`src/rtl/alu_op_sequencer.sv`:
```
// Sequencing controller for the shared R0 arithmetic multiplexer.
// Latches one request, drives the mux, and waits for a trustworthy completion or a timeout.
module alu_op_sequencer #(
  parameter int SETTLE_CYCLES  = 1,
  parameter int TIMEOUT_CYCLES = 32
) (
  input  logic       clk,
  input  logic       rst,
  input  logic       req_valid,
  output logic       req_ready,
  input  logic [1:0] req_op,
  input  logic [7:0] req_a,
  input  logic [7:0] req_b,
  output logic       alu_en,
  output logic [1:0] alu_state,
  output logic [7:0] alu_value1,
  output logic [7:0] alu_value2,
  input  logic [7:0] alu_out1,
  input  logic [7:0] alu_out2,
  input  logic       alu_ready,
  output logic [7:0] r0_data,
  output logic [7:0] r1_data,
  output logic       result_valid,
  output logic       busy,
  output logic       timeout_err,
  output logic       zero
);

  typedef enum logic [1:0] {S_IDLE, S_WAIT, S_DONE} state_t;

  localparam logic [1:0] OP_ADD = 2'd0;
  localparam logic [1:0] OP_SUB = 2'd1;
  localparam logic [1:0] OP_MUL = 2'd2;
  localparam logic [1:0] OP_NEG = 2'd3;

  localparam logic [7:0] SETTLE = 8'(SETTLE_CYCLES);
  localparam logic [7:0] TLAST  = 8'(TIMEOUT_CYCLES - 1);

  state_t     state;
  logic [7:0] wcnt;
  logic       armed;
  logic       armed_now;
  logic       settled;
  logic       finish;

  // A multiply only trusts ready after having seen it low during this operation,
  // since the mux leaves ready high from the previous multiply.
  always_comb begin
    armed_now = armed | ~alu_ready;
    settled   = (wcnt >= SETTLE);
    finish    = 1'b0;
    if (settled) begin
      case (alu_state)
        OP_ADD, OP_SUB: finish = alu_ready;
        OP_MUL:         finish = armed_now & alu_ready;
        OP_NEG:         finish = 1'b1;
        default:        finish = 1'b0;
      endcase
    end
  end

  always_ff @(posedge clk) begin
    if (rst) begin
      state        <= S_IDLE;
      req_ready    <= 1'b1;
      alu_en       <= 1'b0;
      alu_state    <= 2'd0;
      alu_value1   <= 8'd0;
      alu_value2   <= 8'd0;
      r0_data      <= 8'd0;
      r1_data      <= 8'd0;
      result_valid <= 1'b0;
      busy         <= 1'b0;
      timeout_err  <= 1'b0;
      zero         <= 1'b1;
      wcnt         <= 8'd0;
      armed        <= 1'b0;
    end else begin
      case (state)
        S_IDLE: begin
          if (req_valid) begin
            alu_state   <= req_op;
            alu_value1  <= req_a;
            alu_value2  <= req_b;
            wcnt        <= 8'd0;
            armed       <= 1'b0;
            timeout_err <= 1'b0;
            req_ready   <= 1'b0;
            busy        <= 1'b1;
            alu_en      <= 1'b1;
            state       <= S_WAIT;
          end
        end
        S_WAIT: begin
          // Completion takes priority over the timeout on the same edge.
          if (finish) begin
            r0_data      <= alu_out1;
            if (alu_state == OP_MUL) begin
              r1_data <= alu_out2;
              zero    <= (alu_out1 == 8'd0) && (alu_out2 == 8'd0);
            end else begin
              zero    <= (alu_out1 == 8'd0);
            end
            alu_en       <= 1'b0;
            result_valid <= 1'b1;
            state        <= S_DONE;
          end else if (wcnt == TLAST) begin
            timeout_err  <= 1'b1;
            alu_en       <= 1'b0;
            result_valid <= 1'b1;
            state        <= S_DONE;
          end else begin
            wcnt  <= wcnt + 8'd1;
            armed <= armed_now;
          end
        end
        S_DONE: begin
          result_valid <= 1'b0;
          busy         <= 1'b0;
          req_ready    <= 1'b1;
          state        <= S_IDLE;
        end
        default: begin
          state        <= S_IDLE;
          req_ready    <= 1'b1;
          alu_en       <= 1'b0;
          result_valid <= 1'b0;
          busy         <= 1'b0;
        end
      endcase
    end
  end

endmodule

```
`config.mk`:
```
export PLATFORM = ihp-sg13g2
export DESIGN_NAME = alu_op_sequencer
export DESIGN_NICKNAME = d
export VERILOG_FILES = /design/src/rtl/alu_op_sequencer.sv
export SDC_FILE = /design/constraint.sdc
export NUM_CORES = 1
export LEC_CHECK = 0
export BUFFER_PORTS_ARGS = -buffer_cell sg13g2_buf_1
export CORE_ASPECT_RATIO = 0.8
export CORE_MARGIN = 20
export CORE_UTILIZATION = 40
export DETAILED_ROUTE_END_ITERATION = 12
export PLACE_DENSITY = 0.71
export SLEW_MARGIN = 20
export SYNTH_ARGS = -nofsm -noshare
export SYNTH_HDL_FRONTEND = slang
export SYNTH_SLANG_ARGS = --single-unit
export TNS_END_PERCENT = 20
```
`constraint.sdc`:
```
create_clock -name clk -period 1.8 [get_ports clk]
set_input_delay 0.18 -clock clk [delete_from_list [all_inputs] [get_ports clk]]
set_output_delay 0.18 -clock clk [all_outputs]
set_load 0.02 [all_outputs]
```
## After elaboration in Yosys (flattened, before gate mapping)

Cells that the tools add are included.

| storage, ports and cells | value |
|---|---|
| output and inout port bits | 40 |
| logic and storage cells | 75 |
| flip-flop bits (word level) | 51 |
| input bits | 38 |

| cells by class | value |
|---|---|
| eq/ne operators | 11 |
| reduce and logical (&&, ||, !) cells | 16 |
| order comparisons | 1 |
| bitwise gates (word level) | 6 |
| add/subtract/negate cells | 1 |
| muxes and demuxes | 26 |

Operators with widths:

| cell | number |
|---|---|
| 2-to-1 mux 8 bit | 3 |
| logical NOT 8 bit | 2 |
| case mux 8 bit (2 select lines) | 1 |
| 2-to-1 mux 1 bit | 11 |
| case mux 1 bit (2 select lines) | 5 |
| AND reduction 2 bit | 5 |
| adder 8 x 1 -> 8 bit (second input constant) | 1 |
| == test 8 x 5 -> 1 bit (second input constant) | 1 |
| greater-or-equal comparator 8 x 1 -> 1 bit (second input constant) | 1 |
| != test 2 bit (second input constant) | 4 |
| AND reduction 4 bit | 2 |
| == test 2 bit (second input constant) | 3 |
| 2-to-1 mux 2 bit | 3 |
| case mux 1 bit (3 select lines) | 2 |
| AND reduction 3 bit | 2 |
| == test 2 x 1 -> 1 bit (second input constant) | 2 |
| logical NOT 2 bit | 2 |
| inverter 1 bit | 4 |
| case mux 2 bit (2 select lines) | 1 |
| != test 3 bit (second input constant) | 1 |
| nonzero test 2 bit | 1 |
| OR reduction 2 bit | 1 |
| bitwise AND 1 bit | 1 |
| logical AND 1 bit | 1 |
| bitwise OR 1 bit | 1 |

## Logic depth before layout (Yosys ltp)

Gate-level depths: netlist (run 1).

| depth | value |
|---|---|
| depth after elaboration | 7 |
| mapped depth | 8 |
| gate-level depth less buffers | 5 |

## Worst setup path before layout (run 1)

Ideal clock, no wire load.

| timing path | value |
|---|---|
| path type | register -> register |
| start | reg alu_state[1] |
| end | reg wcnt[4] |
| stages on the path, launching flop included | 8 |
| setup slack | 0.677 ns |
| buffers on the path | 2 |
| data arrival time | 1.003 ns |
| data required time | 1.680 ns |
| library setup time | 0.120 ns |
| clock period less this slack | 1.123 ns |
| cell sequence | dfrbpq_1 -> nand2b_1 -> a21o_1 -> a221oi_1 -> buf_2 -> buf_8 -> nand4_1 -> nand2b_1 |

| between the ends | value |
|---|---|
| longest elaborated chain between the ends | 6 |
| elaborated cells on any way between the ends | 9 |
| classes of those cells | 4 x eq/ne; 2 x mux; 3 x reduce/logical |

Ends and longest elaborated chain:

| what | RTL line | source |
|---|---|---|
| start: declaration | 15 | `output logic [1:0] alu_state,` |
| start signal: assignment | 82 | `alu_state <= req_op;` |
| == test 2 x 1 -> 1 bit or logical NOT 2 bit (tied branches) | 53 | `case (alu_state)` |
| OR reduction 2 bit | 53 |  |
| case mux 1 bit (3 select lines) * | 53 |  |
| 2-to-1 mux 1 bit * | 52 | `if (settled) begin` |
| != test 2 bit (no line) * | -- |  |
| AND reduction 4 bit (no line) * | -- |  |
| end signal: assignment | 113 | `wcnt <= wcnt + 8'd1;` |
| end: declaration | 40 | `logic [7:0] wcnt;` |

Every way passes the cells marked *; elsewhere a longest branch is shown, timed or not.
A chain may end at the register's enable or synchronous reset.

## Worst setup path in the final report (run 1)

| timing path | value |
|---|---|
| start | reg wcnt[1] |
| end | reg wcnt[1] |

| between the ends | value |
|---|---|
| longest elaborated chain between the ends | 4 |
| elaborated cells on any way between the ends | 10 |
| classes of those cells | 1 x add/sub; 1 x order compare; 3 x eq/ne; 4 x mux; 1 x reduce/logical |

Ends and longest elaborated chain:

| what | RTL line |
|---|---|
| adder 8 x 1 -> 8 bit or greater-or-equal comparator 8 x 1 -> 1 bit (tied branches) | 113, 50 |
| 2-to-1 mux 8 bit or 2-to-1 mux 1 bit (tied branches) | 107, 52 |
| 2-to-1 mux 8 bit or != test 2 bit (tied branches) | -- |
| case mux 8 bit (2 select lines) or AND reduction 4 bit (tied branches) | -- |

Several ways; a longest one is shown, not always the timed one. The select of a mux whose other input is x is not followed.

==> summary.txt, run 1 <==
Status
  – Status: finished clean

STA
  – Max-fanout violation count: 0
  – Tmin final: between 1.5 and 2 ns
  – Setup Viol. Count Final: 0
  – TNS Setup: 0 ns
  – Final hold vios: 0
  – Final hold slack: ~0.11 ns
  – Skew final: between 0.003 and 0.004 ns
  – Worst slew margin: about 87%
  – Slew Limit Fails: 0
  – Tightest Pin Transition: approximately 0.32 ns
  – Unrepaired setup endpoints after global routing: no
  – Achievable frequency: 665 MHz
  – Fin crit share: ~83%

Min path
  – HP Class: input pin to register

Place
  – DP Cell Count: between 300 and 400
  – HPWL Detailed: 7.01 mm
  – Placer congestion estimate: approximately 0.53
  – Post-DP Area: 0.00531 mm²
  – Port-buffer cells: 77

Clocking
  – Latest clock arrival within the worst-skew pair: around 0.23 ns
  – Num CTS Buffers: 9
  – CTS sink cnt: 51
  – Clock Path Buffers: 2
  – Setup Buffers After CTS: 0
  – CTS tree: done
  – Clock slew at reported path FFs: 0.05 ns
  – CTS Hold Bufs: 0
  – Root Driver: buf_4
  – CTS H-tree depth: 3
  – Post-cts resize count: 0

Logic synthesis
  – Mapped Cells: 258
  – Synth Register Bits: 51
  – Leading cell types by count after synthesis: 57 x nand2_1, 51 x dfrbpq_1, 45 x a21oi_1
  – Synth unique cells: 29
  – Count leader, synth: nand2_1
  – Synthesized cell area: ~0.0044 mm²
  – Register area share after synthesis: between 50% and 60%
  – Mean Syn Cell Area: approximately 17 µm²
  – Ys flop type: dfrbpq_1
  – Dominant cells by area after synthesis: dfrbpq_1 57%, nand2_1 9.5%, a21oi_1 9.3%
  – Synth area leader: dfrbpq_1
  – Synth top area share: 57.1%
  – Ys Warns: 1

Cells and area
  – # diodes: 0
  – Fill cell count: 634
  – Multi-input logic area: between 0.0015 and 0.002 mm²
  – Design Area, Final: between 0.005 and 0.006 mm²
  – Area growth from synthesis to layout: 24.9%
  – Final Instance Count excl. Fillers: between 400 and 500
  – Reg area: ~0.0025 mm²
  – Share of cells above drive strength 1: roughly 4.5%
  – Nets@finish: 438
  – Final core utilization: 51.6%

Routing
  – Via count: slightly above 2000
  – DR pass1 iterations: 4
  – Routed vias/inst: between 5 and 6
  – ANT nets after route: 0
  – First-iteration detailed-routing DRC count: 72
  – Residual DRC: 0
  – Final WL: around 8.6 mm
  – Routed wire length per instance: 21.3 µm

Floorplan
  – Tapcells: 0
  – Initial Utilization: between 40 and 50%
  – Die X: 157 µm
  – Site row count: 24
  – Placeable Area: ~0.011 mm²
  – Die area: approximately 0.021 mm²
  – Die Height: around 130 µm
  – I/O pin total: between 70 and 80

Critical path
  – Worst-path fanout max: 8
  – Worst Path Required: ~1.9 ns
  – Worst R2R Path Depth: 7
  – Critical path type: register to register
  – Crit path capture type: register
  – R2R Setup Slk: just under 0.3 ns
  – Capturing point of the worst reg2reg path: wcnt[1]
  – End point of the critical path: wcnt[1]
  – Critical path launch point: wcnt[1]
  – Worst flop-to-flop path startpoint: wcnt[1]
  – Crit path DAT: ~1.6 ns
  – Startpoint Class: register

Global route
  – First-pass GRT wire length: about 13 mm
  – Grt ovf: 0
  – Vias in the first global route: ~2200
  – Initial antenna violation count: 0
  – Total GRT Usage: 5.63%
  – Largest net degree at the start of global routing: 9

Power
  – Max IR drop VDD: 6.30 mV
  – Clock Power Share: about a fifth
  – Lkg Pwr: 333 nW
  – P per Cell Area: a little over 400 mW/mm²
  – Seq pwr share: a little under three quarters
  – Psw: ~0.37 mW
  – Logic pwr share: 7.9%
  – Sw frac: about 17%
  – Internal power: ~1.8 mW

Flow run
  – Max-cap viol count: 0
critical path: stages (launching register included):
cell and delay [ns]:
dfrbpq_1 0.22, nor4_2 0.19, nand3_1 0.12, a221oi_1 0.32, buf_2 0.21, buf_1 0.13
a22oi_1 0.10, a21oi_1 0.09
final cells by class:
class / count / share of cell area (%)
repair buffers: 94 / 12.6
inverters: 9 / 0.897
tie cells: 51 / 6.78
flip-flops and latches: 51 / 45.7
multi-input cells: 184 / 31.2
clock inverters: 5 / 0.498
clock buffers: 9 / 2.39
cells by family (layout without fill, tap and decap cells):
| family | count (synthesis) | in the layout | share of synthesized area, % |
|---|---|---|---|
| buffers and inverters | 22 | 117 | 3.82 |
| and+or+nand+nor | 123 | 123 | 24.7 |
| muxes | 2 | 2 | 0.830 |
| DFF | 51 | 51 | 57.1 |
| other | 1 | 51 | 0.166 |
| AOI/OAI and AO/OA | 58 | 58 | 13.0 |
| xor gates and xnor gates | 1 | 1 | 0.332 |
power by group through the flow:
stage / sequential [mW] / combinational [mW] / clock, mW
after global routing: 1.58 / 0.196 / 0.496
after CTS: 1.58 / 0.175 / 0.462
final: 1.58 / 0.174 / 0.442
after global placement: 1.60 / 0.173 / 0
after floorplan: 1.62 / 0.0929 / 0
after detailed placement: 1.61 / 0.175 / 0
sequential cells by signal (all words and copies together), names as in the netlist:
| name | count |
|---|---|
| req_ready | 1 |
| alu_en | 1 |
| result_valid | 1 |
| zero | 1 |
| alu_state | 2 |
| busy | 1 |
| alu_value2 | 8 |
| wcnt | 8 |
| r0_data | 8 |
| state | 2 |
| armed | 1 |
| alu_value1 | 8 |
| timeout_err | 1 |
| r1_data | 8 |
through the flow:
stage	power, mW	setup slack, ns
floorplan	1.72	0.677
global placement	1.78	0.415
detailed placement	1.78	0.336
CTS	2.22	0.316
global route	2.28	0.178
finish	2.20	0.297
metal layers:
layer | vias up | GRT usage, % | routed length [µm]
Metal5 | - | 0 | 0
Metal4 | 0 | 0 | 30
Metal3 | 17 | 8.82 | 3610
Metal2 | 883 | 14.3 | 4930
Metal1 | 1144 | - | -
worst min path at each step:
stage / start / end / cells after the start
floorplan: armed / armed / 2
global placement: timeout_err / timeout_err / 2
detailed placement: timeout_err / timeout_err / 2
CTS: req_b[7] / alu_value2[7] / 3
global route: req_b[0] / alu_value2[0] / 3
finish: req_b[7] / alu_value2[7] / 3
cells in the final DEF, fill, tap and decap left out, types with 5 or more instances in the layout:
cell      Yosys  routed
nor2_1        6       6
tiehi         1      51
inv_1         9      14
nand2b_1     22      22
a21oi_1      45      45
dfrbpq_1     51      51
and2_1        7       7
buf_4         0       9
nand2_1      57      57
a21o_1        5       5
nor2b_1       6       6
buf_1         8      92
nand3_1       5       5
Note: power is estimated with default switching activity, not from simulation.
==> run 2: changes to the inputs <==
- PLACE_DENSITY: 0.71 -> 0.73
- clock period: 1.8 -> 1.25 ns (I/O delays scaled with it)
==> run 2 against run 1 <==
Compared with the run above:
- final area up 1.8%
- via count up 4.1%
- power up 45%
- utilization up 0.93 points
- first-iteration DRC count up 99%
- wire length up 2.9%
- sequential share of layout area down 0.77 points
- fmax up 21%
- register-to-register slack worse by 0.29 ns
- global-route usage up 0.13 points
- sequential cell count unchanged
- critical path type unchanged
- critical endpoint is now wcnt[4]
==> summary.txt, run 2 (synthesized netlist as in run 1, its figures left out) <==
Status
  – Status: finished clean

STA
  – Fin crit share: between 90 and 100%
  – Skew final: ~0.006 ns
  – Slew Limit Fails: 0
  – Setup Viol. Count Final: 0
  – Achievable frequency: approximately 810 MHz
  – Max-fanout violation count: 0
  – Tightest Pin Transition: approximately 0.27 ns
  – Worst slew margin: about nine tenths
  – Final hold vios: 0
  – Tmin final: between 1 and 1.5 ns

Floorplan
  – Die X: around 160 µm
  – Die Height: roughly 130 µm
  – Die area: around 0.021 mm²
  – Site row count: 24
  – Placeable Area: around 0.011 mm²
  – Tapcells: 0
  – I/O pin total: 78
  – Initial Utilization: roughly two fifths

Critical path
  – Worst Path Required: approximately 1.4 ns
  – Crit path DAT: ~1.4 ns
  – Worst-path fanout max: 6
  – Crit path capture type: register
  – Startpoint Class: register
  – Critical path type: register to register

Global route
  – GRT Metal4 Usage: 0%
  – Total GRT Usage: under 10%
  – Grt ovf: 0
  – Largest net degree at the start of global routing: 9
  – Metal3 Usage GRT: a little under a tenth
  – First-pass GRT wire length: approximately 14 mm
  – Initial antenna violation count: 0
  – Most Crowded Layer GR: Metal2
  – Vias in the first global route: between 2000 and 2500
  – Routing usage on Metal2: 14.6%

Min path
  – HP Class: input pin to register

Routing
  – Final WL: just under 9 mm
  – Routed wire length per instance: 21.2 µm
  – Routed vias/inst: around 5.1
  – DR pass1 iterations: 4
  – Via count: approximately 2100
  – First-iteration detailed-routing DRC count: between 100 and 150
  – Residual DRC: 0
  – ANT nets after route: 0

Cells and area
  – Most frequent cells in the layout: 104 x buf_1, 57 x nand2_1, 51 x tiehi, 50 x dfrbpq_1, 45 x a21oi_1
  – Final Instance Count excl. Fillers: between 400 and 500
  – Fill cell count: approximately 640
  – Design Area, Final: between 0.005 and 0.006 mm²
  – Commonest non-fill, non-tap cell in the layout: buf_1
  – # diodes: 0
  – Nets@finish: between 400 and 500
  – Share of cells above drive strength 1: roughly 4.8%
  – Area growth from synthesis to layout: 27.1%
  – Final core utilization: about 53%

Clocking
  – CTS Hold Bufs: 0
  – Root Driver: buf_4
  – Latest clock arrival within the worst-skew pair: around 0.23 ns
  – Num CTS Buffers: 9
  – CTS tree: done
  – Clock Path Buffers: 2
  – CTS sink cnt: 51
  – Clock slew at reported path FFs: roughly 0.05 ns
  – CTS H-tree depth: 3

Place
  – Port-buffer cells: 77
  – Placer congestion estimate: between 0.5 and 0.6
  – Post-DP Area: ~0.0054 mm²
  – HPWL Detailed: roughly 7.1 mm
  – DP Cell Count: approximately 400

Power
  – Lkg Pwr: about 320 nW
  – Max IR drop VDD: ~5.8 mV
  – P per Cell Area: ~570 mW/mm²

Flow run
  – Max-cap viol count: 0
## run 2: changes by cell type in the layout (fill, tap and decap cells not counted), sizes merged
cell and delta:
buf +13
## run 2: critical path, cell delays in order, from the launching register on
cell	delay, ns
dfrbpq_1	0.20
nor4_2	0.19
nand3_1	0.13
a221oi_1	0.19
buf_2	0.15
buf_1	0.09
nand4_1	0.11
nand2b_1	0.06
## run 2: what timing repair did
item                                    CTS  global route
setup buffers                             0             6
endpoints found under the hold margin     0             0
gates resized for setup                   0             3
endpoints found under the setup margin    0             8
## run 2: final cells by class
cell class,count,area (µm²),share of cell area (%)
Tie cell,51,370,6.66
Clock inverter,5,27.2,0.489
Clock buffer,9,131,2.35
Inverter,9,49.0,0.881
Timing Repair Buffer,107,782,14.1
Sequential cell,51,2500,45.0
Multi-Input combinational cell,184,1700,30.6
## run 2: power by group
part | internal, mW | total (mW) | switching (mW)
Combinational | 0.0947 | 0.260 | 0.165
Sequential | 2.26 | 2.28 | 0.0204
Clock | 0.278 | 0.638 | 0.360
## run 2: final timing paths
path                    start  cells after the start  slack (ns)             to
setup / recovery      wcnt[1]                      7        0.01        wcnt[4]
hold / removal       req_b[5]                      3        0.05  alu_value2[5]
setup reg to reg      wcnt[1]                      7        0.01        wcnt[4]
hold reg to reg   timeout_err                      2        0.30    timeout_err
## run 2: routing by layer
metal   vias up  routed length [µm]
Metal1     1171                   -
Metal2      928                4990
Metal3       29                3710
Metal4        0                 117
Metal5        -                   0
## run 2: stage by stage
| step | total power [mW] | setup slack [ns] | TNS, ns | hold slack, ns |
|---|---|---|---|---|
| global route | 3.30 | -0.0556 | -0.245 | 0.0291 |
| global placement | 2.56 | 0.0720 | 0 | 0.273 |
| CTS | 3.20 | 0.0222 | 0 | 0.0404 |
| detailed placement | 2.57 | 0.0526 | 0 | 0.280 |
| floorplan | 2.47 | 0.127 | 0 | 0.231 |
| finish | 3.18 | 0.0120 | 0 | 0.0531 |
==> run 3: changes to the inputs <==
- ABC_AREA: default -> 1
- MAX_ROUTING_LAYER: default -> Metal4
- PLACE_DENSITY: 0.73 -> 0.74
- SETUP_SLACK_MARGIN: default -> 0.2
==> run 3 against run 2 <==
Compared with the run above:
- register-to-register slack better by 0.14 ns
- die area down 1.9%
- clock skew up 0.00087 ns
- sequential share of layout area fell by 0.85 points
- combinational power increased by 68%
- clock power grew 3%
- largest power group unchanged
==> summary.txt, run 3 <==
Power
  – P per Cell Area: around 610 mW/mm²
  – Seq pwr share: 68.5%
  – Clock Power Share: 19.0%
  – Lkg Pwr: 289 nW
  – Max IR drop VDD: approximately 6 mV
  – Internal power: roughly 2.8 mW
  – Psw: around 0.68 mW
  – Sw frac: a little under 20%
  – Logic pwr share: roughly an eighth

Logic synthesis
  – Mapped Cells: around 260
  – Ys Warns: 1
  – Synth Register Bits: between 50 and 60
  – Synth unique cells: 23
  – Count leader, synth: dfrbpq_1
  – Ys flop type: dfrbpq_1
  – Mean Syn Cell Area: about 16 µm²
  – Leading cell types by count after synthesis: 51 x dfrbpq_1, 46 x a21oi_1, 41 x inv_1
  – Synthesized cell area: between 0.004 and 0.005 mm²
  – Synth top area share: around three fifths
  – Dominant cells by area after synthesis: dfrbpq_1 59%, a21oi_1 9.8%, o21ai_1 6.2%
  – Synth area leader: dfrbpq_1
  – Register area share after synthesis: between 50 and 60%

Cells and area
  – Fill cell count: 575
  – Design Area, Final: between 0.005 and 0.006 mm²
  – Area growth from synthesis to layout: 33.6%
  – Nets@finish: roughly 470
  – Most frequent cells in the layout: 104 x buf_1, 51 x tiehi, 45 x inv_1, 45 x a21oi_1, 44 x dfrbpq_1
  – Share of cells above drive strength 1: 13.6%
  – Commonest non-fill, non-tap cell in the layout: buf_1
  – Final core utilization: between 50% and 60%
  – # diodes: 0

Clocking
  – Clock Path Buffers: 2
  – Root Driver: buf_4
  – Num CTS Buffers: 9
  – CTS Hold Bufs: 0
  – CTS tree: done
  – Clock slew at reported path FFs: 0.05 ns
  – CTS H-tree depth: 3
  – CTS sink cnt: 51
  – Latest clock arrival within the worst-skew pair: ~0.24 ns

Place
  – Post-DP Area: around 0.0053 mm²
  – Placer congestion estimate: ~0.73
  – Port-buffer cells: just under 80
  – Dpl ws: a little under 0.07 ns
  – HPWL Detailed: between 7 and 8 mm

STA
  – Skew final: 0.00684 ns
  – Final WS setup: about 0.15 ns
  – Final hold vios: 0
  – Fin crit share: ~88%
  – Slew Limit Fails: 0
  – Tightest Pin Transition: between 0.2 and 0.25 ns
  – Worst slew margin: between 90% and 100%
  – TNS Setup: 0 ns
  – Max-fanout violation count: 0
  – Unrepaired setup endpoints after global routing: yes
  – Setup Viol. Count Final: 0
  – Achievable frequency: 910 MHz
  – Tmin final: ~1.1 ns

Routing
  – DRT Metal2 WL: slightly below 5 mm
  – ANT nets after route: 0
  – Wire length on Metal3: a little over 4 mm
  – Routed wire length per instance: roughly 21 µm
  – DR pass1 iterations: 4
  – Via count: roughly 2100
  – Routed vias/inst: between 4 and 5
  – Metal4 wire len: 225 µm
  – First-iteration detailed-routing DRC count: 78
  – Final WL: 9.14 mm
  – Residual DRC: 0

Min path
  – HP Class: input pin to register

Global route
  – Vias in the first global route: approximately 2200
  – First-pass GRT wire length: roughly 14 mm
  – GRT Metal4 Usage: less than 1%
  – Routing usage on Metal2: 14.8%
  – Largest net degree at the start of global routing: 9
  – Metal3 Usage GRT: roughly a tenth
  – Initial antenna violation count: 0
  – Total GRT Usage: 8.43%
  – Most Crowded Layer GR: Metal2
  – Grt ovf: 0

Critical path
  – Cell breakdown of the critical path: nand2_1 -> nor3_2 -> a21oi_2 -> nand2_2 -> nand2_2 -> buf_2 -> a21oi_1 -> nor2b_1
  – Critical path type: register to register
  – Critical path's most frequent cell: nand2_2
  – Crit path capture type: register
  – Critical path's slowest cell: dfrbpq_2
  – CP max stage delay: 0.20 ns
  – Worst-path fanout max: 6
  – Crit path DAT: approximately 1.2 ns
  – Worst Path Required: 1.36 ns
  – Startpoint Class: register

Floorplan
  – Tapcells: 0
  – I/O pin total: a little under 80
  – Die area: 0.0206 mm²
  – Die X: around 160 µm
  – Site row count: 23
  – Placeable Area: between 0.01 and 0.015 mm²
  – Die Height: between 100 and 150 µm
  – Initial Utilization: 42.5%

Flow run
  – Max-cap viol count: 0

Status
  – Status: finished clean
[run 3: per-stage QoR]
stage | power [mW] | hold slack [ns] | std cells
finish | 3.47 | 0.0411 | 433
global route | 3.60 | 0.0121 | 433
CTS | 3.47 | 0.0235 | 427
detailed placement | 2.79 | 0.276 | 402
global placement | 2.77 | 0.274 | 402
floorplan | 2.63 | 0.224 | 313
[run 3: path summary, 6_finish.rpt]
path,start,end,slack (ns),cells after the start
worst max-delay path,wcnt[2],wcnt[6],0.15,8
worst min-delay path,req_b[6],alu_value2[6],0.04,3
worst max register to register,wcnt[2],wcnt[6],0.15,8
worst min register to register,armed,armed,0.29,2
[run 3: final cells by class]
| type | instances | area [µm²] | area share (%) |
|---|---|---|---|
| Tie cell | 51 | 370 | 6.50 |
| Clock buffer | 11 | 145 | 2.55 |
| Clock inverter | 5 | 27.2 | 0.478 |
| Inverter | 43 | 254 | 4.46 |
| Multi-Input combinational cell | 158 | 1490 | 26.1 |
| Sequential cell | 51 | 2510 | 44.1 |
| Timing Repair Buffer | 114 | 898 | 15.8 |
[run 3: logic make-up (layout without fill, tap and decap cells)]
| logic type | after synthesis | count (layout) | synth area share, % |
|---|---|---|---|
| buf+inv | 53 | 173 | 7.62 |
| compound gates | 77 | 77 | 16.5 |
| other cells | 1 | 51 | 0.170 |
| simple gates | 81 | 81 | 17.0 |
| flops | 51 | 51 | 58.6 |
[run 3: repair_timing]
action,in CTS,in global routing
hold endpoints to repair,0,0
resized for setup,15,19
setup buffers,9,6
setup endpoints to repair,37,43
pin swaps,5,8
[run 3: layer usage]
layer	up-vias	share of wire, %
Metal1	1178	-
Metal2	936	53
Metal3	34	44
Metal4	0	2.5
Metal5	-	0
[run 3: power by group through the flow]
stage	clock, mW	combinational [mW]	sequential, mW
after floorplan	0	0.185	2.44
after detailed placement	0	0.386	2.40
final	0.657	0.436	2.37
after CTS	0.686	0.412	2.37
after global routing	0.736	0.487	2.38
after global placement	0	0.374	2.40
[run 3: worst max-delay path: cells and delay by family (launching register included)]
| family | cells | cell delay (ns) |
|---|---|---|
| AOI/OAI and AO/OA | 2 | 0.16 |
| DFF | 1 | 0.20 |
| and+or+nand+nor | 5 | 0.50 |
| buffers and inverters | 1 | 0.11 |
